<file path="src/rtl/pipeline_ctrl_pkg.sv">
// Shared types and defaults for the pipeline run/step/halt controller.
// State encodings are fixed because state_o exposes them.
package pipeline_ctrl_pkg;

    localparam int STATE_W          = 3;
    localparam int DRAIN_CYCLES_DEF = 4;

    typedef enum logic [STATE_W-1:0] {
        ST_IDLE   = 3'd0,
        ST_RUN    = 3'd1,
        ST_STEP   = 3'd2,
        ST_DRAIN  = 3'd3,
        ST_HALTED = 3'd4
    } state_t;

    // A zero-length drain would never let the halt reach write-back
    function automatic int eff_drain(input int n);
        return (n < 1) ? 1 : n;
    endfunction

endpackage

</file>
<file path="src/rtl/pipe_cycle_counter.sv">
// Saturating counter of advancing pipeline cycles.
// Synchronous active-low reset.
module pipe_cycle_counter #(
    parameter int NB = 32
) (
    input  logic          clock,
    input  logic          reset,
    input  logic          enable,
    output logic [NB-1:0] count
);

    logic [NB-1:0] r_count;

    always_ff @(posedge clock) begin
        if (!reset) begin
            r_count <= '0;
        end else if (enable && (r_count != '1)) begin
            r_count <= r_count + NB'(1);
        end
    end

    assign count = r_count;

endmodule

</file>
<file path="src/rtl/pipeline_ctrl.sv">
// Pipeline run/step/halt controller with halt drain and cycle counter.
// Define PIPE_CTRL_CYCLE_CNT_EN to build the saturating cycle counter.
module pipeline_ctrl
    import pipeline_ctrl_pkg::*;
#(
    parameter int NB_CYCLES    = 32,
    parameter int DRAIN_CYCLES = DRAIN_CYCLES_DEF
) (
    input  logic                 clock_i,
    input  logic                 reset_i,
    input  logic                 run_req_i,
    input  logic                 step_req_i,
    input  logic                 halt_detected_i,
    input  logic                 mem_busy_i,
    output logic                 en_pipeline_o,
    output logic [STATE_W-1:0]   state_o,
    output logic                 halted_o,
    output logic                 step_done_o,
    output logic [NB_CYCLES-1:0] cycle_count_o
);

    localparam int DC_EFF = eff_drain(DRAIN_CYCLES);
    localparam int DW     = $clog2(DC_EFF + 1);
    localparam logic [DW-1:0] DC_LOAD = DW'(DC_EFF);

    state_t        r_state;
    state_t        w_next_state;
    logic [DW-1:0] r_drain;
    logic [DW-1:0] w_drain_next;
    logic          r_step_done;
    logic          w_step_done_next;
    logic          w_en;

    assign w_en = ((r_state == ST_RUN) ||
                   (r_state == ST_STEP) ||
                   (r_state == ST_DRAIN)) && !mem_busy_i;

    always_ff @(posedge clock_i) begin
        if (!reset_i) begin
            r_state     <= ST_IDLE;
            r_drain     <= '0;
            r_step_done <= 1'b0;
        end else begin
            r_state     <= w_next_state;
            r_drain     <= w_drain_next;
            r_step_done <= w_step_done_next;
        end
    end

    always_comb begin
        w_next_state     = r_state;
        w_drain_next     = r_drain;
        w_step_done_next = 1'b0;
        unique case (r_state)
            ST_IDLE: begin
                if (run_req_i) begin
                    w_next_state = ST_RUN;
                end else if (step_req_i) begin
                    w_next_state = ST_STEP;
                end
            end
            ST_RUN: begin
                if (w_en && halt_detected_i) begin
                    w_next_state = ST_DRAIN;
                    w_drain_next = DC_LOAD;
                end
            end
            ST_STEP: begin
                if (w_en) begin
                    if (halt_detected_i) begin
                        w_next_state = ST_DRAIN;
                        w_drain_next = DC_LOAD;
                    end else begin
                        w_next_state     = ST_IDLE;
                        w_step_done_next = 1'b1;
                    end
                end
            end
            ST_DRAIN: begin
                if (w_en) begin
                    w_drain_next = r_drain - DW'(1);
                    if (r_drain == DW'(1)) begin
                        w_next_state = ST_HALTED;
                    end
                end
            end
            ST_HALTED: begin
                w_next_state = ST_HALTED;
            end
            default: begin
                w_next_state = ST_IDLE;
            end
        endcase
    end

    assign en_pipeline_o = w_en;
    assign state_o       = r_state;
    assign halted_o      = (r_state == ST_HALTED);
    assign step_done_o   = r_step_done;

`ifdef PIPE_CTRL_CYCLE_CNT_EN
    pipe_cycle_counter #(
        .NB(NB_CYCLES)
    ) u_cycle_counter (
        .clock  (clock_i),
        .reset  (reset_i),
        .enable (w_en),
        .count  (cycle_count_o)
    );
`else
    assign cycle_count_o = '0;
`endif

endmodule

</file>
<file path="config.mk">
export PLATFORM = ihp-sg13g2
export DESIGN_NAME = pipeline_ctrl
export DESIGN_NICKNAME = d
export VERILOG_FILES = /design/src/rtl/pipeline_ctrl_pkg.sv /design/src/rtl/pipe_cycle_counter.sv /design/src/rtl/pipeline_ctrl.sv
export SDC_FILE = /design/constraint.sdc
export NUM_CORES = 1
export LEC_CHECK = 0
export ABC_AREA = 1
export BUFFER_PORTS_ARGS = -buffer_cell sg13g2_buf_2
export CAP_MARGIN = 20
export CORE_AREA = 20 20 83 86
export CTS_CLUSTER_SIZE = 5
export DETAILED_ROUTE_END_ITERATION = 8
export DIE_AREA = 0 0 103 106
export PLACE_DENSITY_LB_ADDON = 0.3
export SLEW_MARGIN = 10
export SYNTH_ARGS = -nofsm -noshare
export SYNTH_HDL_FRONTEND = slang
export SYNTH_SLANG_ARGS = --single-unit
</file>
<file path="constraint.sdc">
create_clock -name clock_i -period 1.21 [get_ports clock_i]
set_input_delay 0.1815 -clock clock_i [delete_from_list [all_inputs] [get_ports clock_i]]
set_output_delay 0.1815 -clock clock_i [all_outputs]
set_load 0.05 [all_outputs]
</file>
==> summary.json, run 1 <==
{
  "critical_path_required": {"value": 1.25, "unit": "ns"},
  "floorplan.rows": {"value": 16},
  "tritoncts.num_buffers": {"value": 3},
  "number_of_max_slew_violations_in_the_final_report": {"value": 0},
  "finalClockSkew": {"value": 0.005977, "unit": "ns"},
  "fraction_of_layout_instances_using_a_drive_strength_above_1": {"value": 15.63, "unit": "%"},
  "gp_congestion": {"value": 0.5712},
  "relSlewSlack": {"value": 92.34, "unit": "%"},
  "irDropWorstVdd": {"value": 0.004092, "unit": "V"},
  "hp-class": {"value": "input pin to register"},
  "setup-violations-final": {"value": 0},
  "initial_drc_count": {"value": 36},
  "routed_wire_length_per_instance": {"value": 19.10, "unit": "um"},
  "fanout_violations": {"value": 0},
  "tot_gr_track_use": {"value": 3.400, "unit": "%"},
  "swShare": {"value": 44.98, "unit": "%"},
  "syn_avg_cell_area": {"value": 10.50, "unit": "um2"},
  "cts_sinks": {"value": 7},
  "post_cts_resize_count": {"value": 0},
  "via_count_of_the_first_global_routing_pass": {"value": 595},
  "cts-root-buf": {"value": "sg13g2_buf_2"},
  "route.vias.total": {"value": 530},
  "power_frac_comb": {"value": 53.5, "unit": "%"},
  "share_clk_of_total_power": {"value": 8.6, "unit": "%"},
  "first_pass_grt_wire_length": {"value": 3888, "unit": "um"},
  "portion_of_the_post_synthesis_area_used_by_sequential_elements": {"value": 30.24, "unit": "%"},
  "taps": {"value": 0},
  "number_of_antenna_violations_at_the_first_check_in_global_routing": {"value": 0},
  "status": {"value": "complete, no violations"},
  "core": {"value": 3774, "unit": "um2"},
  "ant_nets": {"value": 0},
  "die_width": {"value": 103, "unit": "um"},
  "wire_length_reported_by_the_detailed_router": {"value": 2445, "unit": "um"},
  "synth_top_area_share": {"value": 30.24, "unit": "%"},
  "ys_ff_latch": {"value": 7},
  "finalCriticalPeriod": {"value": 1.031, "unit": "ns"},
  "tightest_slew": {"value": 0.1920, "unit": "ns"},
  "design.final.nets": {"value": 135},
  "critical_path_arrival": {"value": 1.07, "unit": "ns"},
  "total_congestion_overflow_after_global_routing": {"value": 0},
  "switchingPower": {"value": 0.5715, "unit": "mW"},
  "timing.critical_path.to_type": {"value": "register"},
  "post_synth_main_area_contributors": {"value": "sg13g2_dfrbpq_1 (30%), sg13g2_buf_1 (20%), sg13g2_nand2_1 (11%)"},
  "count_of_maximum_capacitance_violations": {"value": 0},
  "detailedRoute.firstPassIterationCount": {"value": 3},
  "start_util": {"value": 30.05, "unit": "%"},
  "finalSetupTns": {"value": 0, "unit": "ns"},
  "period_share": {"value": 85.25, "unit": "%"},
  "crit_path_max_fanout": {"value": 6},
  "die_y": {"value": 106, "unit": "um"},
  "finalHoldViolCount": {"value": 0},
  "clk_transition_reported_paths": {"value": 0.05, "unit": "ns"},
  "design.die.area": {"value": 10920, "unit": "um2"},
  "distinct_cells_synth": {"value": 19},
  "post-cts-setup-buffer-count": {"value": 0},
  "power.static_leakage": {"value": 155.0, "unit": "nW"},
  "path_class": {"value": "register to register"},
  "cts_tree": {"value": "done"},
  "synth_top_cell_by_area": {"value": "sg13g2_dfrbpq_1"},
  "seq_power_share": {"value": 37.9, "unit": "%"},
  "powerDensity": {"value": 975.3, "unit": "nW/um2"},
  "syn2layout_area_growth": {"value": 14.88, "unit": "%"},
  "count_of_mapped_cells_out_of_synthesis": {"value": 108},
  "mappedNetlistArea": {"value": 1134, "unit": "um2"},
  "io_buffers": {"value": 11},
  "count_of_antenna_diodes_in_the_layout": {"value": 0},
  "drc": {"value": 0},
  "grt_max_degree": {"value": 8},
  "rsz_0062_raised_after_global_routing": {"value": "no"},
  "cts_hold_buf": {"value": 0},
  "fmax": {"value": 969.5, "unit": "MHz"},
  "pin_count": {"value": 44},
  "clock_latency_on_the_worst_skew_pair": {"value": 0.16, "unit": "ns"},
  "p_int": {"value": 0.6988, "unit": "mW"},
  "synth-warning-count": {"value": 1},
  "viasPerCell": {"value": 4.141},
  "critical_path.startpoint_type": {"value": "register"},
  "dp_hpwl": {"value": 2151, "unit": "um"},
  "fillCellCount": {"value": 266},
  "cts.path.max_buffers": {"value": 2},
  "finish.cell_count_without_fillers": {"value": 128},
  "cts_max_level": {"value": 1},
  "place.detailed.instances": {"value": 124}
}
[cell families (layout without fill, tap and decap cells)]
group / count (synthesis) / after routing / synth area share (%)
buffers and inverters: 44 / 27 / 26.88
other: 2 / 39 / 1.280
XOR/XNOR: 1 / 1 / 1.280
AO/OA/AOI/OAI: 3 / 3 / 3.200
flip-flops: 7 / 7 / 30.24
AND/OR/NAND/NOR: 51 / 51 / 37.12
[cell type report]
type | count | area, um2 | share of cell area [%]
clock inverters | 1 | 5.443 | 0.4178
clock buffers | 3 | 27.22 | 2.089
flip-flops and latches | 7 | 342.9 | 26.32
tie cells | 39 | 283.0 | 21.73
multi-input cells | 55 | 471.7 | 36.21
inverters | 12 | 72.58 | 5.571
repair buffers | 11 | 99.79 | 7.660
[layout by cell type (no fill, tap or decap)]
master	Yosys	routed
sg13g2_tielo	1	32
sg13g2_nand2_1	17	17
sg13g2_buf_2	0	14
sg13g2_inv_1	10	11
sg13g2_nor2_1	9	9
sg13g2_nand3_1	9	9
sg13g2_nor2b_1	8	8
sg13g2_dfrbpq_1	7	7
sg13g2_tiehi	1	7
sg13g2_nor3_1	4	4
sg13g2_nor2_2	2	2
sg13g2_inv_4	1	1
sg13g2_inv_2	1	1
sg13g2_nand2_2	1	1
sg13g2_a21oi_2	1	1
sg13g2_o21ai_1	1	1
sg13g2_a21o_1	1	1
sg13g2_xnor2_1	1	1
sg13g2_nand2b_1	1	1
[per-stage QoR]
step	hold WS [ns]	instance area (um2)	setup WS, ns	utilization (%)	power, mW
after floorplan	0.2673	1403	0.03005	-	1.055
after global routing	0.2421	1303	0.02079	34.52	1.373
after global placement	0.3276	1270	0.2139	33.65	1.154
after CTS	0.2295	1303	0.1690	34.52	1.277
after detailed placement	0.3338	1270	0.1902	33.65	1.165
final	0.2328	1303	0.1785	34.52	1.271
[worst max-delay path: stages, from the launching register on]
cell,delay (ns)
sg13g2_dfrbpq_1,0.25
sg13g2_nor2_2,0.09
sg13g2_inv_2,0.04
sg13g2_nand3_1,0.11
sg13g2_nand2_1,0.06
sg13g2_nand3_1,0.18
sg13g2_nand2b_1,0.08
sg13g2_nand2_1,0.05
sg13g2_nor2_1,0.05
[power by group through the flow]
stage	combinational, mW	sequential [mW]	clock [mW]
5_1_grt	0.757	0.491	0.125
3_3_place_gp	0.671	0.483	0
4_1_cts	0.678	0.483	0.115
2_1_floorplan	0.520	0.534	0
6_report	0.680	0.481	0.109
3_5_place_dp	0.676	0.489	0
[metal layers]
layer | up-vias | global-route usage [%] | wire [um]
Metal1 | 302 | - | -
Metal2 | 218 | 8.690 | 1342
Metal3 | 10 | 5.398 | 1066
Metal4 | 0 | 0 | 37
Metal5 | - | 0 | 0
[registers in the layout, summed over array words and instances (netlist names)]
signal and flops:
state_o 3, step_done_o 1, r_drain 3
[synth_stat cells (all sizes together)]
master,n
tiehi,1
a21oi,1
nor2b,8
xnor2,1
tielo,1
nor2,11
buf,32
a21o,1
o21ai,1
dfrbpq,7
nor3,4
nand2b,1
inv,12
nand3,9
nand2,18
[worst paths after layout]
path                    from  cells past startpoint  slack (ns)          end
setup / recovery  state_o[0]                      8        0.18   r_drain[2]
setup reg to reg  state_o[0]                      8        0.18   r_drain[2]
hold reg to reg   state_o[0]                      1        0.35  step_done_o
hold / removal       reset_i                      3        0.23   r_drain[0]
Power figures use the tool's default switching activity.
==> run 2: changes to the inputs <==
- ABC_AREA: 1 -> default
==> summary.json, run 2 <==
{
  "status": {"value": "complete, no violations", "change": "unchanged"},
  "post-cts-setup-buffer-count": {"value": 0, "change": "unchanged"},
  "hp-class": {"value": "input pin to register", "change": "unchanged"},
  "count_leader_synth": {"value": "sg13g2_buf_1", "change": "unchanged"},
  "io_buffers": {"value": 11, "change": "unchanged"},
  "path_depth": {"value": 4, "change": "was 8"},
  "cts_tree": {"value": "done", "change": "unchanged"},
  "via_count_of_the_first_global_routing_pass": {"value": 521, "change": "was 595"},
  "whs": {"value": 0.1657, "unit": "ns", "change": "was 0.2328 ns"},
  "portion_of_the_post_synthesis_area_used_by_sequential_elements": {"value": 33.39, "unit": "%", "change": "was 30.24%"},
  "dp_hpwl": {"value": 2005, "unit": "um", "change": "was 2151 um"},
  "synth_top_area_share": {"value": 33.39, "unit": "%", "change": "was 30.24%"},
  "distinct_cells_synth": {"value": 22, "change": "was 19"},
  "fillCellCount": {"value": 275, "change": "was 266"},
  "routedLengthmetal2": {"value": 1115, "unit": "um", "change": "was 1342 um"},
  "tot_gr_track_use": {"value": 3.179, "unit": "%", "change": "was 3.400%"},
  "count_of_mapped_cells_out_of_synthesis": {"value": 87, "change": "was 108"},
  "crit_path_cell_trace": {"value": "nand3b_1, a21oi_1, a221oi_1, mux2_1", "change": "was nor2_2, inv_2, nand3_1, nand2_1, nand3_1, nand2b_1, nand2_1, nor2_1"},
  "netlist_top_cells_count": {"value": "sg13g2_buf_1 (32), sg13g2_dfrbpq_1 (7), sg13g2_a21oi_1 (6), sg13g2_inv_1 (6), sg13g2_o21ai_1 (6)", "change": "was sg13g2_buf_1 (32), sg13g2_nand2_1 (17), sg13g2_inv_1 (10)"},
  "design.die.area": {"value": 10920, "unit": "um2", "change": "unchanged"},
  "layout.cells.most_common": {"value": "sg13g2_tielo", "change": "unchanged"},
  "critical_path.startpoint_type": {"value": "register", "change": "unchanged"},
  "worstPathBufferInverterCount": {"value": 0, "change": "was 1"},
  "pin_count": {"value": 44, "change": "unchanged"},
  "cts_sinks": {"value": 7, "change": "unchanged"},
  "finalSetupTns": {"value": 0, "unit": "ns", "change": "unchanged"},
  "finalClockSkew": {"value": 0.001384, "unit": "ns", "change": "was 0.005977 ns"},
  "timing.critical_path.to_type": {"value": "register", "change": "unchanged"},
  "routed_length_on_metal3": {"value": 1273, "unit": "um", "change": "was 1066 um"},
  "critical_path_arrival": {"value": 1.06, "unit": "ns", "change": "was 1.07 ns"},
  "dominantRegCellSynth": {"value": "sg13g2_dfrbpq_1", "change": "unchanged"},
  "crit_path_max_fanout": {"value": 7, "change": "was 6"},
  "synth_top_cell_by_area": {"value": "sg13g2_dfrbpq_1", "change": "unchanged"},
  "die_y": {"value": 106, "unit": "um", "change": "unchanged"},
  "cts-root-buf": {"value": "sg13g2_buf_2", "change": "unchanged"},
  "tightest_slew": {"value": 0.2970, "unit": "ns", "change": "was 0.1920 ns"},
  "critical_path_required": {"value": 1.25, "unit": "ns", "change": "about the same"},
  "clock_latency_on_the_worst_skew_pair": {"value": 0.15, "unit": "ns", "change": "was 0.16 ns"},
  "fmax": {"value": 976.3, "unit": "MHz", "change": "was 969.5 MHz"},
  "cts.path.max_buffers": {"value": 2, "change": "unchanged"},
  "first_pass_grt_wire_length": {"value": 3556, "unit": "um", "change": "was 3888 um"},
  "drc": {"value": 0, "change": "unchanged"},
  "cp_top_family": {"value": "compound AO/OA/AOI/OAI gates", "change": "was simple AND/OR/NAND/NOR gates"},
  "dr_wl_metal4": {"value": 3, "unit": "um", "change": "was 37 um"},
  "routed_wire_length_per_instance": {"value": 21.95, "unit": "um", "change": "was 19.10 um"},
  "count_of_antenna_diodes_in_the_layout": {"value": 0, "change": "unchanged"},
  "ant_nets": {"value": 0, "change": "unchanged"},
  "core": {"value": 3774, "unit": "um2", "change": "unchanged"},
  "fraction_of_layout_instances_using_a_drive_strength_above_1": {"value": 15.60, "unit": "%", "change": "was 15.63%"},
  "min_delay_path_depth": {"value": 2, "change": "was 3"},
  "finish.cell_count_without_fillers": {"value": 109, "change": "was 128"},
  "worst-r2r-cell-count": {"value": 4, "change": "was 8"},
  "relSlewSlack": {"value": 88.16, "unit": "%", "change": "was 92.34%"},
  "grt_max_degree": {"value": 8, "change": "unchanged"},
  "layout.cell_area.non_filler": {"value": 1210, "unit": "um2", "change": "was 1303 um2"},
  "postLayoutSetupSlackWorst": {"value": 0.1857, "unit": "ns", "change": "was 0.1785 ns"},
  "wire_length_reported_by_the_detailed_router": {"value": 2393, "unit": "um", "change": "was 2445 um"},
  "worst_path_max_delay_cell": {"value": "sg13g2_dfrbpq_1", "change": "unchanged"},
  "setup-violations-final": {"value": 0, "change": "unchanged"},
  "clk_transition_reported_paths": {"value": 0.05, "unit": "ns", "change": "about the same"},
  "total_congestion_overflow_after_global_routing": {"value": 0, "change": "unchanged"},
  "viasPerCell": {"value": 4.394, "change": "was 4.141"},
  "syn_avg_cell_area": {"value": 11.80, "unit": "um2", "change": "was 10.50 um2"},
  "detailedRoute.firstPassIterationCount": {"value": 4, "change": "was 3"},
  "final_cell_mix": {"value": "sg13g2_tielo (32), sg13g2_buf_2 (14), sg13g2_inv_1 (7), sg13g2_dfrbpq_1 (7), sg13g2_tiehi (7)", "change": "was sg13g2_tielo (32), sg13g2_nand2_1 (17), sg13g2_buf_2 (14)"},
  "irDropWorstVdd": {"value": 0.007037, "unit": "V", "change": "was 0.004092 V"},
  "cts_max_level": {"value": 1, "change": "unchanged"},
  "fanout_violations": {"value": 0, "change": "unchanged"},
  "power.static_leakage": {"value": 159.5, "unit": "nW", "change": "was 155.0 nW"},
  "syn2layout_area_growth": {"value": 17.84, "unit": "%", "change": "was 14.88%"},
  "pre_cts_ws": {"value": 0.2008, "unit": "ns", "change": "was 0.1902 ns"},
  "number_of_max_slew_violations_in_the_final_report": {"value": 0, "change": "unchanged"},
  "ys_ff_latch": {"value": 7, "change": "unchanged"},
  "design.final.nets": {"value": 116, "change": "was 135"},
  "period_share": {"value": 84.65, "unit": "%", "change": "was 85.25%"},
  "mappedNetlistArea": {"value": 1027, "unit": "um2", "change": "was 1134 um2"},
  "tritoncts.num_buffers": {"value": 3, "change": "unchanged"},
  "finalCriticalPeriod": {"value": 1.024, "unit": "ns", "change": "was 1.031 ns"},
  "taps": {"value": 0, "change": "unchanged"},
  "route.vias.total": {"value": 479, "change": "was 530"},
  "path_class": {"value": "register to register", "change": "unchanged"},
  "max_stage_delay": {"value": 0.24, "unit": "ns", "change": "was 0.25 ns"},
  "start_util": {"value": 27.21, "unit": "%", "change": "was 30.05%"},
  "floorplan.rows": {"value": 16, "change": "unchanged"},
  "post_cts_resize_count": {"value": 0, "change": "unchanged"},
  "synth-warning-count": {"value": 1, "change": "unchanged"},
  "place.detailed.instances": {"value": 105, "change": "was 124"},
  "rsz_0062_raised_after_global_routing": {"value": "no", "change": "unchanged"},
  "count_of_maximum_capacitance_violations": {"value": 0, "change": "unchanged"},
  "number_of_antenna_violations_at_the_first_check_in_global_routing": {"value": 0, "change": "unchanged"},
  "powerDensity": {"value": 722.5, "unit": "nW/um2", "change": "was 975.3 nW/um2"},
  "placed_cell_area": {"value": 1178, "unit": "um2", "change": "was 1270 um2"},
  "initial_drc_count": {"value": 27, "change": "was 36"},
  "die_width": {"value": 103, "unit": "um", "change": "unchanged"},
  "cts_hold_buf": {"value": 0, "change": "unchanged"},
  "finalHoldViolCount": {"value": 0, "change": "unchanged"},
  "post_synth_main_area_contributors": {"value": "sg13g2_dfrbpq_1 (33%), sg13g2_buf_1 (23%), sg13g2_a21oi_1 (5.3%)", "change": "was sg13g2_dfrbpq_1 (30%), sg13g2_buf_1 (20%), sg13g2_nand2_1 (11%)"},
  "gp_congestion": {"value": 0.5315, "change": "was 0.5712"}
}
## run 2: layout make-up
cell class | count | area (um2) | area share, %
inverters | 6 | 32.66 | 2.699
repair buffers | 13 | 114.3 | 9.445
multi-input cells | 40 | 404.6 | 33.43
clock buffers | 3 | 27.22 | 2.249
tie cells | 39 | 283.0 | 23.39
clock inverters | 1 | 5.443 | 0.4498
flip-flops and latches | 7 | 342.9 | 28.34
## run 2: layer usage
layer	global-route usage, %	vias up	share of wire [%]
Metal4	0	0	0.13
Metal2	6.713	213	47
Metal5	0	-	0
Metal1	-	264	-
Metal3	6.057	2	53
## run 2: final timing paths
path              startpoint     endpoint  slack, ns
hold / removal    mem_busy_i  step_done_o       0.17
setup / recovery  state_o[2]   state_o[1]       0.19
hold reg to reg   r_drain[2]   r_drain[2]       0.31
setup reg to reg  state_o[2]   state_o[1]       0.19
## run 2: metrics by stage
| stage | utilization [%] | power (mW) |
|---|---|---|
| after floorplan | - | 0.7051 |
| after global placement | 31.20 | 0.7617 |
| after detailed placement | 31.20 | 0.7622 |
| after CTS | 32.07 | 0.8725 |
| after global routing | 32.07 | 0.9216 |
| final | 32.07 | 0.8744 |
## run 2: kinds of logic after synthesis
family                 share of synthesized area (%)
muxes                                          3.534
buffers and inverters                          25.80
and+or+nand+nor                                21.38
DFF                                            33.39
other                                          1.413
AOI/OAI and AO/OA                              14.49
## run 2: power by group
group	switching (mW)	internal [mW]	total, mW
registers	0.0230	0.366	0.389
logic	0.272	0.104	0.375
clock network	0.0580	0.0515	0.110
==> run 3: changes to the inputs <==
- ABC_AREA: default -> 1
- clock period: 1.21 -> 0.89 ns (I/O delays scaled with it)
==> summary.json, run 3 (synthesis gave the netlist of run 1 again) <==
{
  "worst_path_max_delay_cell": {"value": "sg13g2_dfrbpq_2", "change": "was sg13g2_dfrbpq_1"},
  "finish.cell_count_without_fillers": {"value": 147, "change": "was 109"},
  "hp-class": {"value": "input pin to register", "change": "unchanged"},
  "number_of_max_slew_violations_in_the_final_report": {"value": 0, "change": "unchanged"},
  "placed_cell_area": {"value": 1370, "unit": "um2", "change": "was 1178 um2"},
  "critical_path.startpoint_type": {"value": "register", "change": "unchanged"},
  "number_of_antenna_violations_at_the_first_check_in_global_routing": {"value": 0, "change": "unchanged"},
  "finalClockSkew": {"value": 0.003664, "unit": "ns", "change": "was 0.001384 ns"},
  "total_congestion_overflow_after_global_routing": {"value": 0, "change": "unchanged"},
  "wire_length_reported_by_the_detailed_router": {"value": 2781, "unit": "um", "change": "was 2393 um"},
  "fraction_of_layout_instances_using_a_drive_strength_above_1": {"value": 26.53, "unit": "%", "change": "was 15.60%"},
  "power_frac_comb": {"value": 61.7, "unit": "%", "change": "was 42.9%"},
  "postLayoutSetupSlackWorst": {"value": -0.04857, "unit": "ns", "change": "was 0.1857 ns"},
  "p_int": {"value": 1.147, "unit": "mW", "change": "was 0.5216 mW"},
  "relSlewSlack": {"value": 95.24, "unit": "%", "change": "was 88.16%"},
  "violations": {"value": "setup timing"},
  "clk_transition_reported_paths": {"value": 0.05, "unit": "ns", "change": "about the same"},
  "taps": {"value": 0, "change": "unchanged"},
  "start_util": {"value": 30.05, "unit": "%", "change": "was 27.21%"},
  "gp_congestion": {"value": 0.5557, "change": "was 0.5315"},
  "path_class": {"value": "register to register", "change": "unchanged"},
  "cp_top_family": {"value": "simple AND/OR/NAND/NOR gates", "change": "was compound AO/OA/AOI/OAI gates"},
  "tot_gr_track_use": {"value": 3.641, "unit": "%", "change": "was 3.179%"},
  "rsz_0062_raised_after_global_routing": {"value": "yes", "change": "was no"},
  "critical_path_required": {"value": 0.92, "unit": "ns", "change": "was 1.25 ns"},
  "switchingPower": {"value": 0.9100, "unit": "mW", "change": "was 0.3527 mW"},
  "count_of_maximum_capacitance_violations": {"value": 0, "change": "unchanged"},
  "io_buffers": {"value": 11, "change": "unchanged"},
  "irDropWorstVdd": {"value": 0.009444, "unit": "V", "change": "was 0.007037 V"},
  "layout.cell_area.non_filler": {"value": 1528, "unit": "um2", "change": "was 1210 um2"},
  "globalRoutemetal3Util": {"value": 5.596, "unit": "%", "change": "was 6.057%"},
  "syn2layout_area_growth": {"value": 34.72, "unit": "%", "change": "was 17.84%"},
  "initial_drc_count": {"value": 24, "change": "was 27"},
  "period_share": {"value": 105.5, "unit": "%", "change": "was 84.65%"},
  "die_y": {"value": 106, "unit": "um", "change": "unchanged"},
  "fmax": {"value": 1065, "unit": "MHz", "change": "was 976.3 MHz"},
  "pre_cts_ws": {"value": -0.05403, "unit": "ns", "change": "was 0.2008 ns"},
  "top_usage_layer": {"value": "Metal2", "change": "unchanged"},
  "layout.cells.most_common": {"value": "sg13g2_tielo", "change": "unchanged"},
  "routedLengthmetal2": {"value": 1612, "unit": "um", "change": "was 1115 um"},
  "die_width": {"value": 103, "unit": "um", "change": "unchanged"},
  "routed_length_on_metal3": {"value": 1096, "unit": "um", "change": "was 1273 um"},
  "power.total": {"value": 2.057, "unit": "mW", "change": "was 0.8744 mW"},
  "pin_count": {"value": 44, "change": "unchanged"},
  "seq_power_share": {"value": 31.3, "unit": "%", "change": "was 44.5%"},
  "max_stage_delay": {"value": 0.22, "unit": "ns", "change": "was 0.24 ns"},
  "core": {"value": 3774, "unit": "um2", "change": "unchanged"},
  "cts_sinks": {"value": 7, "change": "unchanged"},
  "worst_path_most_repeated_cell": {"value": "sg13g2_nand2_1"},
  "status": {"value": "finished, violations left", "change": "was complete, no violations"},
  "floorplan.rows": {"value": 16, "change": "unchanged"},
  "power.static_leakage": {"value": 143.7, "unit": "nW", "change": "was 159.5 nW"},
  "cts_hold_buf": {"value": 0, "change": "unchanged"},
  "crit_path_max_fanout": {"value": 5, "change": "was 7"},
  "metal2_usage": {"value": 9.425, "unit": "%", "change": "was 6.713%"},
  "powerDensity": {"value": 1346, "unit": "nW/um2", "change": "was 722.5 nW/um2"},
  "fanout_violations": {"value": 0, "change": "unchanged"},
  "share_clk_of_total_power": {"value": 7.0, "unit": "%", "change": "was 12.5%"},
  "cts.path.max_buffers": {"value": 2, "change": "unchanged"},
  "crit_path_cell_trace": {"value": "inv_4, nand2_1, nor2_2, nand2_1, nand3_1, buf_4, buf_1, nor2b_1, nor2_1", "change": "was nand3b_1, a21oi_1, a221oi_1, mux2_1"},
  "route.vias.total": {"value": 590, "change": "was 479"},
  "global_route.usage.metal4": {"value": 0.1379, "unit": "%", "change": "was 0%"},
  "tightest_slew": {"value": 0.1195, "unit": "ns", "change": "was 0.2970 ns"},
  "routed_wire_length_per_instance": {"value": 18.92, "unit": "um", "change": "was 21.95 um"},
  "finalCriticalPeriod": {"value": 0.9386, "unit": "ns", "change": "was 1.024 ns"},
  "critical_path_arrival": {"value": 0.97, "unit": "ns", "change": "was 1.06 ns"},
  "cts-root-buf": {"value": "sg13g2_buf_2", "change": "unchanged"},
  "swShare": {"value": 44.24, "unit": "%", "change": "was 40.33%"},
  "finalHoldViolCount": {"value": 0, "change": "unchanged"},
  "drc": {"value": 0, "change": "unchanged"},
  "cts_tree": {"value": "done", "change": "unchanged"},
  "whs": {"value": 0.1959, "unit": "ns", "change": "was 0.1657 ns"},
  "first_pass_grt_wire_length": {"value": 4140, "unit": "um", "change": "was 3556 um"},
  "via_count_of_the_first_global_routing_pass": {"value": 659, "change": "was 521"},
  "cts_max_level": {"value": 1, "change": "unchanged"},
  "worstPathBufferInverterCount": {"value": 3, "change": "was 0"},
  "dr_wl_metal4": {"value": 71, "unit": "um", "change": "was 3 um"},
  "setup-violations-final": {"value": 5, "change": "was 0"},
  "fillCellCount": {"value": 256, "change": "was 275"},
  "detailedRoute.firstPassIterationCount": {"value": 4, "change": "unchanged"},
  "dp_hpwl": {"value": 2287, "unit": "um", "change": "was 2005 um"},
  "final_cell_mix": {"value": "sg13g2_tielo (32), sg13g2_buf_1 (16), sg13g2_buf_2 (14)", "change": "was sg13g2_tielo (32), sg13g2_buf_2 (14), sg13g2_inv_1 (7), sg13g2_dfrbpq_1 (7), sg13g2_tiehi (7)"},
  "viasPerCell": {"value": 4.014, "change": "was 4.394"},
  "design.final.nets": {"value": 154, "change": "was 116"},
  "place.detailed.instances": {"value": 135, "change": "was 105"},
  "timing.critical_path.to_type": {"value": "register", "change": "unchanged"},
  "grt_max_degree": {"value": 8, "change": "unchanged"},
  "count_of_antenna_diodes_in_the_layout": {"value": 0, "change": "unchanged"},
  "design.die.area": {"value": 10920, "unit": "um2", "change": "unchanged"},
  "clock_latency_on_the_worst_skew_pair": {"value": 0.15, "unit": "ns", "change": "about the same"},
  "tritoncts.num_buffers": {"value": 3, "change": "unchanged"},
  "ant_nets": {"value": 0, "change": "unchanged"}
}
==> run 3: changes by cell type in the layout (fill, tap and decap cells not counted), moves of 5 or more <==
| cell | change |
|---|---|
| sg13g2_nand3_1 | +9 |
| sg13g2_nand2_1 | +9 |
| sg13g2_nor2_2 | +6 |
| sg13g2_buf_1 | +14 |
| sg13g2_o21ai_1 | -5 |
| sg13g2_nand2_2 | +7 |
| sg13g2_nor2b_1 | +7 |
| sg13g2_a21oi_1 | -6 |
==> run 3: final timing paths <==
| path | slack [ns] | end | from | depth (start not counted) |
|---|---|---|---|---|
| setup / recovery | -0.05 | r_drain[1] | state_o[2] | 9 |
| hold / removal | 0.20 | step_done_o | halt_detected_i | 4 |
| setup reg to reg | -0.05 | r_drain[1] | state_o[2] | 9 |
| hold reg to reg | 0.41 | r_drain[1] | r_drain[1] | 4 |
==> run 3: cell type report <==
cell class / count / area [um2] / share of cell area [%]
tie cells: 39 / 283.0 / 18.53
inverters: 12 / 72.58 / 4.751
multi-input cells: 55 / 522.5 / 34.20
clock inverters: 1 / 5.443 / 0.3563
clock buffers: 3 / 27.22 / 1.781
repair buffers: 30 / 268.5 / 17.58
flip-flops and latches: 7 / 348.4 / 22.80
==> run 3: what timing repair did <==
action | CTS | global route
endpoints found under the setup margin | 7 | 8
pin swaps | 3 | 6
resized for setup | 5 | 8
cloned | 0 | 0
setup buffers | 5 | 3
==> run 3: power groups by stage <==
stage                     sequential, mW  clock (mW)  combinational, mW
after floorplan                    0.739           0              0.729
after global placement             0.661           0               1.03
after detailed placement           0.662           0               1.04
after CTS                          0.647       0.158               1.16
after global routing               0.654       0.164               1.40
final                              0.644       0.143               1.27
==> run 3: per-layer routing <==
metal,share of wire (%),vias to the layer above
Metal5,0,-
Metal4,2.6,0
Metal3,39,16
Metal2,58,232
Metal1,-,342
==> run 3: per-stage QoR <==
step / TNS [ns] / utilization, %
6_report: -0.1468 / 40.48
5_1_grt: -0.5578 / 40.48
4_1_cts: -0.06556 / 38.89
3_5_place_dp: -0.1290 / 36.30
3_3_place_gp: -0.03264 / 36.30
2_1_floorplan: -0.2078 / -
==> run 3: worst reg2reg max path, stage by stage, from the launching register on <==
cell	delay (ns)
sg13g2_dfrbpq_2	0.22
sg13g2_inv_4	0.04
sg13g2_nand2_1	0.09
sg13g2_nor2_2	0.10
sg13g2_nand2_1	0.07
sg13g2_nand3_1	0.05
sg13g2_buf_4	0.10
sg13g2_buf_1	0.07
sg13g2_nor2b_1	0.03
sg13g2_nor2_1	0.04
